$ cat src/rtl/platform_nios_oci_dct_ctrl.sv
// platform_nios_oci_dct_ctrl
//   Sequencing controller for the Nios OCI compressed-trace (DCT) buffer.
//   2-bit trace atoms are packed into a 30-bit accumulator, slot k at bits
//   [2k+1:2k]. Completed (15 atoms) or flushed frames are committed into a
//   separate output frame register and offered to the trace FIFO over a
//   valid/ready handshake. This lets capture continue while a frame waits
//   for the FIFO.
//
// Ports
//   clk, reset_n             rising-edge clock, asynchronous active-low reset
//   trc_on                   trace enable; its registered falling edge flushes
//   atom_valid, atom_data    atom strobe and payload
//   flush                    single-cycle request to emit a partial frame
//   ovf_clr                  clears the sticky overflow flag
//   frame_valid/ready        output handshake
//   frame_data, frame_count  held frame and its atom count (1..15)
//   dct_buffer, dct_count    live accumulator contents and atom count
//   overflow                 sticky: an atom was dropped while FULL
//   frame_seq                (DCT_FRAME_SEQ_EN only) per-commit sequence number
//
// Optional feature macro: DCT_FRAME_SEQ_EN
module platform_nios_oci_dct_ctrl #(
  parameter int unsigned ATOM_W = 2,
  parameter int unsigned ATOMS  = 15,
  parameter int unsigned CNT_W  = 4
) (
  input  logic                      clk,
  input  logic                      reset_n,
  input  logic                      trc_on,
  input  logic                      atom_valid,
  input  logic [ATOM_W-1:0]         atom_data,
  input  logic                      flush,
  input  logic                      ovf_clr,
  output logic                      frame_valid,
  input  logic                      frame_ready,
  output logic [ATOM_W*ATOMS-1:0]   frame_data,
  output logic [CNT_W-1:0]          frame_count,
  output logic [ATOM_W*ATOMS-1:0]   dct_buffer,
  output logic [CNT_W-1:0]          dct_count,
`ifdef DCT_FRAME_SEQ_EN
  output logic [3:0]                frame_seq,
`endif
  output logic                      overflow
);

  localparam int unsigned BUF_W = ATOM_W * ATOMS;

  localparam logic [0:0] ST_FILL = 1'b0;
  localparam logic [0:0] ST_FULL = 1'b1;

  logic [0:0]       state_q, state_d;
  logic [BUF_W-1:0] buf_q, buf_d;
  logic [CNT_W-1:0] cnt_q, cnt_d;
  logic             flush_pend_q, flush_pend_d;
  logic             trc_on_q;
  logic             fvalid_q, fvalid_d;
  logic [BUF_W-1:0] fdata_q, fdata_d;
  logic [CNT_W-1:0] fcount_q, fcount_d;
  logic             ovf_q, ovf_d;

  logic slot_free;
  logic accept;
  logic trc_fall;
  logic commit;
  logic drop;
  logic clear_pend;

`ifdef DCT_FRAME_SEQ_EN
  logic [3:0] seq_cnt_q, seq_cnt_d;
  logic [3:0] fseq_q, fseq_d;
`endif

  always_comb begin
    slot_free = !fvalid_q || frame_ready;
    accept    = atom_valid && trc_on;
    trc_fall  = trc_on_q && !trc_on;

    commit = 1'b0;
    drop   = 1'b0;
    if (state_q == ST_FILL) begin
      if (flush_pend_q && (cnt_q != '0) && slot_free) commit = 1'b1;
    end else begin
      if (slot_free)   commit = 1'b1;
      else if (accept) drop   = 1'b1;
    end

    state_d = state_q;
    buf_d   = buf_q;
    cnt_d   = cnt_q;
    if (commit) begin
      // An atom arriving with the commit starts the fresh accumulator.
      state_d = ST_FILL;
      buf_d   = '0;
      cnt_d   = '0;
      if (accept) begin
        buf_d[ATOM_W-1:0] = atom_data;
        cnt_d             = CNT_W'(1);
      end
    end else if ((state_q == ST_FILL) && accept) begin
      for (int unsigned i = 0; i < ATOMS; i++) begin
        if (CNT_W'(i) == cnt_q) buf_d[i*ATOM_W +: ATOM_W] = atom_data;
      end
      cnt_d = cnt_q + CNT_W'(1);
      if (cnt_q == CNT_W'(ATOMS - 1)) state_d = ST_FULL;
    end

    // A pending flush is consumed by any commit (including a FULL commit) or
    // dropped when there is nothing to emit. A new request arriving in the
    // same cycle re-arms it for the fresh accumulator.
    clear_pend   = commit || ((state_q == ST_FILL) && (cnt_q == '0));
    flush_pend_d = (flush_pend_q && !clear_pend) || flush || trc_fall;

    fvalid_d = fvalid_q;
    fdata_d  = fdata_q;
    fcount_d = fcount_q;
    if (commit) begin
      fvalid_d = 1'b1;
      fdata_d  = buf_q;
      fcount_d = cnt_q;
    end else if (frame_ready) begin
      fvalid_d = 1'b0;
    end

    ovf_d = ovf_q;
    if (drop)         ovf_d = 1'b1;
    else if (ovf_clr) ovf_d = 1'b0;

`ifdef DCT_FRAME_SEQ_EN
    seq_cnt_d = seq_cnt_q;
    fseq_d    = fseq_q;
    if (commit) begin
      fseq_d    = seq_cnt_q;
      seq_cnt_d = seq_cnt_q + 4'd1;
    end
`endif
  end

  always_ff @(posedge clk or negedge reset_n) begin
    if (!reset_n) begin
      state_q      <= ST_FILL;
      buf_q        <= '0;
      cnt_q        <= '0;
      flush_pend_q <= 1'b0;
      trc_on_q     <= 1'b0;
      fvalid_q     <= 1'b0;
      fdata_q      <= '0;
      fcount_q     <= '0;
      ovf_q        <= 1'b0;
    end else begin
      state_q      <= state_d;
      buf_q        <= buf_d;
      cnt_q        <= cnt_d;
      flush_pend_q <= flush_pend_d;
      trc_on_q     <= trc_on;
      fvalid_q     <= fvalid_d;
      fdata_q      <= fdata_d;
      fcount_q     <= fcount_d;
      ovf_q        <= ovf_d;
    end
  end

`ifdef DCT_FRAME_SEQ_EN
  always_ff @(posedge clk or negedge reset_n) begin
    if (!reset_n) begin
      seq_cnt_q <= '0;
      fseq_q    <= '0;
    end else begin
      seq_cnt_q <= seq_cnt_d;
      fseq_q    <= fseq_d;
    end
  end

  assign frame_seq = fseq_q;
`endif

  assign frame_valid = fvalid_q;
  assign frame_data  = fdata_q;
  assign frame_count = fcount_q;
  assign dct_buffer  = buf_q;
  assign dct_count   = cnt_q;
  assign overflow    = ovf_q;

endmodule

$ cat config.mk
export PLATFORM = asap7
export DESIGN_NAME = platform_nios_oci_dct_ctrl
export DESIGN_NICKNAME = d
export VERILOG_FILES = /design/src/rtl/platform_nios_oci_dct_ctrl.sv
export SDC_FILE = /design/constraint.sdc
export NUM_CORES = 1
export LEC_CHECK = 0
export BUFFER_PORTS_ARGS = -buffer_cell BUFx2_ASAP7_75t_R
export CAP_MARGIN = 20
export CORE_ASPECT_RATIO = 0.6
export CORE_UTILIZATION = 60
export CORNER = BC
export DETAILED_ROUTE_END_ITERATION = 16
export GPL_TIMING_DRIVEN = 0
export HOLD_SLACK_MARGIN = 10.0
export PLACE_DENSITY_LB_ADDON = 0.15
export SLEW_MARGIN = 25
export SYNTH_ARGS = -nofsm -noshare
export SYNTH_HDL_FRONTEND = slang
export SYNTH_SLANG_ARGS = --single-unit
$ cat constraint.sdc
# times in ps, capacitances in fF
create_clock -name clk -period 390 [get_ports clk]
set_input_delay 19.5 -clock clk [delete_from_list [all_inputs] [get_ports clk]]
set_output_delay 19.5 -clock clk [all_outputs]
set_load 1 [all_outputs]
==> impl_metrics.ini, run 1 <==
[setup_path]
crit_type = reg2reg
slowest_stage = DFFASRHQNx1
rr_startpoint = state_q
cp.arrival_ps = 231
r2r_setup_slack_ps = 192
worstRegToRegCells = 6
crit_chain = BUFx6f, AND5x2, NOR3x2, BUFx6f, NAND2x1, OA21x2
slowest_delay_ps = 44
r2r-end = frame_data[2]
crit_top_cell = BUFx6f
cp-end-kind = register
path_max_fanout = 10
start_kind = register
cp.required_ps = 423

[power_and_ir_drop]
p_leak_nw = 31.7
vdd.ir_drop.worst_mv = 4.29
powerDensity_mw_per_mm2 = 18000

[final_layout]
fin_nets = 530
nFillCells = 432
seq_area_um2 = 27.7
fin_area_um2 = 64.9
drive_above_1_share = 0.394
multi_input_area_um2 = 17.8
layout_common_cells = BUFx2, INVx1, DFFASRHQNx1, TIEHIx1, NAND2x1
antenna_cells = 0
areaGrowthSynthToFinish_pct = 28.1
instances_no_fill = 578
layout_commonest_cell = BUFx2

[synthesis]
synth_compound_area_frac = 0.162
ys_ff_latch = 73
synthAdderAreaFrac = 0
yosys_warnings = 1
synth.cell_area_um2 = 50.7
ys_types = 31
ys.flop_type = DFFASRHQNx1
synthSimpleGateAreaFrac = 0.189
ys_async_sr_fraction = 1.00
yosys.area.top_type_share = 0.546
netlist_instances = 339
synth.largest_area_cell = DFFASRHQNx1
syn-mean-instance-area_um2 = 0.149
synth_area_leaders = DFFASRHQNx1, NAND2x1, OA21x2
synth_xor_area_frac = 0
synth_comb_area_leader = simple AND/OR/NAND/NOR gates
yosysSeqAreaShare = 0.546

[timing]
period_share = 0.507
fmax_ghz = 5.06
setup_viol = 0
clock_skew_ps = 2.60
fin_crit_ps = 198
hold_viol = 0
slew_viol_final = 0
maxSlewHeadroom = 0.809
timing.hold.ws_ps = 12.6
rsz0062_at_grt = false
tns_ps = 0
worst_slew_pin_slew_ps = 61.1

[placement]
dp.cells = 541
hpwl_um = 729
gp_congestion = 0.543
dpl_cell_area_um2 = 61.0
io_buffers = 78

[detailed_routing]
vias = 3767
drc = 0
ant_nets = 0
wire_per_inst_um = 1.77
drt_iter0_markers = 100
firstDrtPassIters = 3
drt-total-wl_um = 1020
drt-vias-per-instance = 6.52

[clock_tree]
clockBufferDepth = 2
clock-sinks = 73
root_buffer = BUFx4
htreeDepth = 3
cts_tree = built
path_clk_slew_ps = 17
clk_latency_ps = 47
numCtsBuffers = 9

[floorplan]
initial_core_util = 0.610
coreArea_um2 = 83.0
die_x_um = 13.9
fp.dieArea_um2 = 126
dieHeight_um = 9.12
ios = 79
row_count = 26

[outcome]
status = finished clean

[grt]
grt_max_degree = 74
grt_pass1_vias = 3352
gr-total-overflow = 0
grt_pass1_wl_um = 1600
grt_use_total = 0.101

[min_path]
whs_path_depth = 4
hold-path-endpoint = trc_on_q
hp-class = in2reg
min-delay-start = trc_on

[flow_run]
maxCapViolCount = 0
-- state kept, by name (all words and copies together) (netlist names) --
name and cells:
dct_buffer 30, frame_data 30, dct_count 4, frame_count 4, flush_pend_q 1, frame_valid 1, overflow 1, state_q 1
trc_on_q 1
-- worst max-delay path, delay by kind of cell, from the launching register on --
family | cells | cell delay, ps
flip-flops | 1 | 44
AND/OR/NAND/NOR | 3 | 74
buffers and inverters | 2 | 43
AO/OA/AOI/OAI | 1 | 17
-- through the flow --
step,power (W),worst slack (ps),util
after floorplan,0.000804,213,-
after global placement,0.000947,200,0.735
after detailed placement,0.000956,199,0.735
after CTS,0.00117,195,0.771
after global routing,0.00121,187,0.782
final,0.00117,192,0.782
-- synth_stat cells, types with 2 or more instances --
cell type	count
NOR2x1	3
OR3x1	4
AND2x2	2
OA211x2	28
DFFASRHQNx1	73
BUFx4f	2
NAND2x1	65
OR2x2	2
AO32x1	2
OR5x1	8
AO21x1	4
OA21x2	38
BUFx6f	7
BUFx2	3
BUFx3	3
OR4x1	5
INVx1	73
AOI21x1	2
AND4x1	2
BUFx4	2
-- logic make-up (layout without fill, tap and decap cells) --
logic type             Yosys count  after routing
and+or+nand+nor                 99             99
buffers and inverters           90            205
AOI/OAI and AO/OA               76             76
DFF                             73             73
other                            1             73
-- power by group --
part | internal [W] | switching, W
registers | 0.000370 | 0.0000441
clock network | 0.000114 | 0.000100
logic | 0.000280 | 0.000262
-- routing by layer --
metal | part of all wire | wire length [um] | GRT usage
M2 | 0.37 | 378 | 0.238
M3 | 0.45 | 459 | 0.184
M4 | 0.14 | 142 | 0.0443
M5 | 0.042 | 43 | 0.0313
M6 | 0 | 0 | 0
M7 | 0 | 0 | 0
-- final cells by class --
cell class,count,share of cell area
Sequential cell,73,0.426
Buffer,17,0.0299
Clock buffer,13,0.0261
Tie cell,73,0.0492
Clock inverter,3,0.00359
Multi-Input combinational cell,175,0.274
Tap cell,52,0.0234
Inverter,73,0.0492
Timing Repair Buffer,99,0.118
-- timing repair --
item,CTS,global route
hold endpoints to repair,14,20
hold buffers,15,4
resized for setup,0,0
setup buffers,0,0
setup endpoints to repair,0,0
-- how the worst max path moves through the flow --
stage | start | to | slack [ps] | depth (start not counted)
3_5_place_dp | state_q | frame_data[2] | 199 | 6
5_1_grt | state_q | frame_data[8] | 187 | 6
4_1_cts | state_q | frame_data[2] | 195 | 6
3_3_place_gp | state_q | frame_data[8] | 200 | 6
6_report | state_q | frame_data[2] | 192 | 6
2_1_floorplan | state_q | frame_data[24] | 213 | 6
Power figures use the tool's default switching activity.
==> run 2, diff against run 1 <==
--- a/config.mk
+++ b/config.mk
@@ -8,7 +8,7 @@
 export BUFFER_PORTS_ARGS = -buffer_cell BUFx2_ASAP7_75t_R
 export CAP_MARGIN = 20
 export CORE_ASPECT_RATIO = 0.6
-export CORE_UTILIZATION = 60
+export CORE_UTILIZATION = 56
 export CORNER = BC
 export DETAILED_ROUTE_END_ITERATION = 16
 export GPL_TIMING_DRIVEN = 0
==> constraint.sdc (replaced) <==
# times in ps, capacitances in fF
create_clock -name clk -period 198 [get_ports clk]
set_input_delay 9.9 -clock clk [delete_from_list [all_inputs] [get_ports clk]]
set_output_delay 9.9 -clock clk [all_outputs]
set_load 1 [all_outputs]
==> run 2 against run 1 <==
First-iteration DRC count decreased by 13%. Combinational power increased by 110%. Utilization decreased by 0.65 points. Global-route usage decreased by 0.21 points. Critical endpoint is now flush_pend_q. Design area increased by 2.3%. Sequential share of layout area decreased by 0.97 points. Total power increased by 110%.
==> impl_metrics.ini, run 2 (synthesis results as in run 1) <==
[outcome]
status = finished clean

[clock_tree]
clockBufferDepth = 2
clk_latency_ps = 47
cts_tree = built
root_buffer = BUFx4
clock-sinks = 73
htreeDepth = 3
path_clk_slew_ps = 18
numCtsBuffers = 9

[setup_path]
slowest_stage = DFFASRHQNx1
cp-end-kind = register
crit_family = simple AND/OR/NAND/NOR gates
cp.arrival_ps = 231
path_max_fanout = 5
slowest_delay_ps = 54
cp.required_ps = 232
worst-path-buf-inv = 3
start_kind = register
crit_type = reg2reg
crit_chain = AND5x2, BUFx6f, OR4x2, OA211x2, BUFx2, INVx1

[final_layout]
fin_nets = 544
layout_commonest_cell = BUFx2
fin_area_um2 = 66.4
antenna_cells = 0
layout_common_cells = BUFx2, INVx1, DFFASRHQNx1, TIEHIx1, NAND2x1
drive_above_1_share = 0.409
areaGrowthSynthToFinish_pct = 31.1
nFillCells = 427
postLayoutCoreUtil = 0.775

[timing]
setup_ws_ps = 0.844
fin_crit_ps = 197
setup_viol = 0
maxSlewHeadroom = 0.762
worst_slew_pin_slew_ps = 76.1
hold_viol = 0
fmax_ghz = 5.07
tns_ps = 0
slew_viol_final = 0
period_share = 0.996
clock_skew_ps = 2.69

[floorplan]
row_count = 26
fp.dieArea_um2 = 134
dieHeight_um = 9.37
die_x_um = 14.3
ios = 79
coreArea_um2 = 85.7
initial_core_util = 0.591

[grt]
grt_use_total = 0.0987
m4_usage = 0.0424
busiest_layer = M2
grt_max_degree = 74
grt_pass1_vias = 3464
use_m2 = 0.230
gr-total-overflow = 0
grt_pass1_wl_um = 1680
grtUsagem3 = 0.185

[detailed_routing]
drt_iter0_markers = 87
wl_m2_um = 391
drc = 0
wire_per_inst_um = 1.80
drt-vias-per-instance = 6.40
m4_length_um = 142
firstDrtPassIters = 4
drt-total-wl_um = 1060
dr_wl_m3_um = 497
ant_nets = 0
vias = 3790

[flow_run]
maxCapViolCount = 0

[placement]
post-place-ws_ps = 6.95
hpwl_um = 752
io_buffers = 78
dpl_cell_area_um2 = 61.0
gp_congestion = 0.550

[power_and_ir_drop]
p_leak_nw = 33.1
p_total_w = 0.00242
vdd.ir_drop.worst_mv = 7.81
powerDensity_mw_per_mm2 = 36400

[min_path]
hp-class = in2reg
==> run 2: timing repair <==
action	4_1_cts	5_1_grt
setup endpoints to repair	0	22
resized for setup	0	2
endpoints found under the hold margin	14	41
setup buffers	0	7
hold buffers	20	5
==> run 2: cell type report <==
cell class	instances	area [um^2]	area share
multi-input combinational	175	17.8	0.268
timing repair buffer	113	8.91	0.134
tap	52	1.52	0.0228
clock inverter	2	0.160	0.00241
tie	73	3.19	0.0481
clock buffer	14	2.03	0.0305
buffer	17	1.94	0.0292
sequential	73	27.7	0.417
inverter	73	3.19	0.0481
==> run 2: power breakdown <==
part | internal, W | switching [W] | total, W
Sequential | 0.000728 | 0.0000865 | 0.000814
Clock | 0.000272 | 0.000199 | 0.000470
Combinational | 0.000601 | 0.000531 | 0.00113
==> run 2: routing by layer <==
| layer | vias up | part of all wire |
|---|---|---|
| M4 | 54 | 0.13 |
| M3 | 303 | 0.47 |
| M6 | 0 | 0 |
| M2 | 2022 | 0.37 |
| M1 | 1411 | - |
| M5 | 0 | 0.030 |
| M7 | - | 0 |
==> run 2: path summary, 6_finish.rpt <==
check                               startpoint        endpoint  slack (ps)  depth (start not counted)
worst max-delay path              dct_count[2]    flush_pend_q         0.8                          6
worst min-delay path              atom_data[0]  dct_buffer[20]          13                          4
worst max register to register    dct_count[2]    flush_pend_q         0.8                          6
worst min register to register  dct_buffer[22]  frame_data[22]          46                          2
max in group asynchronous              reset_n  dct_buffer[22]         135                          7
min in group asynchronous              reset_n   dct_buffer[6]          15                          6
==> run 2: stage by stage <==
stage	cells	hold WS (ps)
6_report	592	13.0
2_1_floorplan	411	-7.00
5_1_grt	592	10.1
4_1_cts	577	10.8
3_5_place_dp	541	16.0
3_3_place_gp	541	15.7
==> run 2: worst register-to-register path: cells and delay by family, from the launching register on <==
family / cells / stage delay, ps
compound gates: 1 / 27
buf+inv: 3 / 37
simple gates: 2 / 67
flops: 1 / 54
==> run 3, diff against run 2 <==
--- a/config.mk
+++ b/config.mk
@@ -8,6 +8,7 @@
 export BUFFER_PORTS_ARGS = -buffer_cell BUFx2_ASAP7_75t_R
 export CAP_MARGIN = 20
 export CORE_ASPECT_RATIO = 0.6
+export CORE_MARGIN = 1.5
 export CORE_UTILIZATION = 56
 export CORNER = BC
 export DETAILED_ROUTE_END_ITERATION = 16
==> constraint.sdc (replaced) <==
# times in ps, capacitances in fF
create_clock -name clk -period 198 [get_ports clk]
set_input_delay 59.4 -clock clk [delete_from_list [all_inputs] [get_ports clk]]
set_output_delay 59.4 -clock clk [all_outputs]
set_load 1 [all_outputs]
==> run 3 against run 2 <==
The flow now finishes with violations (setup timing). Global-route usage shrank 1.4 points. Cell count shrank 2.7%. Combinational power grew 4%. Maximum frequency fell by 2.6%. First-iteration DRC count is 34% higher. Routed wire length up 5.2%. Non-clock buffer count is 16 lower. Utilization shrank 0.99 points. Largest power group unchanged.
==> impl_metrics.ini, run 3 (synthesis results as in run 1) <==
[outcome]
status = finished with violations
violations = setup timing

[floorplan]
die_x_um = 15.3
coreArea_um2 = 86.1
dieHeight_um = 10.4
fp.dieArea_um2 = 158
initial_core_util = 0.589
row_count = 26
ios = 79

[setup_path]
worstSetupStartpoint = dct_count[2]
cp-end-kind = register
worstRegToRegCells = 7
crit_type = reg2reg
r2r_setup_slack_ps = -4
slowest_delay_ps = 50
crit_chain = BUFx3, AND5x2, NOR3x2, BUFx6f, BUFx12f, NAND2x1, OA21x2
path_max_fanout = 10
start_kind = register
rr_startpoint = dct_count[2]
slowest_stage = DFFASRHQNx1
cp.required_ps = 231
cp.arrival_ps = 236
r2r-end = frame_data[17]
crit_path_end = frame_data[17]

[clock_tree]
htreeDepth = 3
clockBufferDepth = 2
numCtsBuffers = 9
root_buffer = BUFx4
path_clk_slew_ps = 17
cts_hold_buf = 0
clk_latency_ps = 47
cts_tree = built
clock-sinks = 73

[placement]
dp.cells = 541
io_buffers = 78
gp_congestion = 0.554
hpwl_um = 793

[detailed_routing]
wire_per_inst_um = 1.94
drc = 0
drt-total-wl_um = 1120
firstDrtPassIters = 4
ant_nets = 0
drt_iter0_markers = 117
drt-vias-per-instance = 6.53
vias = 3761

[final_layout]
postLayoutCoreUtil = 0.766
antenna_cells = 0
instances_no_fill = 576
layout_commonest_cell = BUFx2
fin_nets = 528
areaGrowthSynthToFinish_pct = 30.0
drive_above_1_share = 0.397
layout_common_cells = BUFx2, DFFASRHQNx1, TIEHIx1

[timing]
slew_viol_final = 0
worst_slew_pin_slew_ps = 75.2
clock_skew_ps = 2.53
setup_ws_ps = -4.45
maxSlewHeadroom = 0.765
fin_crit_ps = 202
hold_viol = 0
period_share = 1.02
rsz0062_at_grt = true
timing.hold.ws_ps = 14.8
fmax_ghz = 4.94
setup_viol = 34

[grt]
grt_max_degree = 74
grt_pass1_wl_um = 1710
gr-total-overflow = 0
grt_pass1_vias = 3276
grt_use_total = 0.0851

[flow_run]
maxCapViolCount = 0

[min_path]
hp-class = in2reg

[power_and_ir_drop]
vdd.ir_drop.worst_mv = 7.80
p_leak_nw = 33.5
powerDensity_mw_per_mm2 = 38000
==> run 3: changes by cell type in the layout (fill, tap and decap cells not counted), sizes merged <==
cell / delta
BUF: -15
INV: -1
==> run 3: timing repair <==
item	in CTS	in global routing
hold endpoints to repair	0	0
pin swaps	1	3
resized for setup	5	2
setup buffers	8	9
setup endpoints to repair	4	44
==> run 3: worst min-delay path by stage <==
stage | start | end | slack, ps | cells past startpoint
global route | trc_on | trc_on_q | 13 | 1
CTS | trc_on | trc_on_q | 14 | 1
global placement | overflow | overflow | 38 | 1
finish | trc_on | trc_on_q | 15 | 1
floorplan | overflow | overflow | 37 | 1
detailed placement | overflow | overflow | 40 | 1
==> run 3: layout make-up <==
class	instances	area [um^2]
clock inverter	1	0.0875
timing repair buffer	97	7.80
fill	455	20.2
inverter	73	3.24
clock buffer	15	2.32
tie	73	3.19
buffer	17	2.23
sequential	73	27.7
tap	52	1.52
multi-input combinational	175	17.8
==> run 3: routing by layer <==
layer,share of wire,GRT usage,up-vias,wire (um)
M7,0,0,-,0
M6,0,0,0,0
M5,0.029,0.0210,4,32
M4,0.13,0.0350,57,150
M3,0.47,0.157,317,521
M2,0.37,0.205,2004,413
M1,-,-,1379,-
==> run 3: power by group <==
group          total (W)  leakage [nW]  internal (W)  switching, W
clock network   0.000514          2.12      0.000314      0.000199
registers       0.000816          8.00      0.000728     0.0000876
logic            0.00118          23.4      0.000629      0.000548
total            0.00251          33.5       0.00167      0.000835
==> run 3: through the flow <==
step / area (um^2) / setup WS, ps / TNS, ps / total power [W]
detailed placement: 61.0 / -0.335 / -0.335 / 0.00189
CTS: 64.2 / -3.91 / -92.0 / 0.00243
finish: 65.9 / -4.45 / -109 / 0.00251
global placement: 61.0 / 0.226 / 0 / 0.00187
global route: 65.9 / -5.95 / -157 / 0.00259
floorplan: 53.8 / 21.1 / 0 / 0.00158
==> run 3: worst max-delay path: cells and delay by family (launching register included) <==
family | cells | cell delay, ps
buf+inv | 3 | 53
simple gates | 3 | 63
compound gates | 1 | 17
flops | 1 | 50
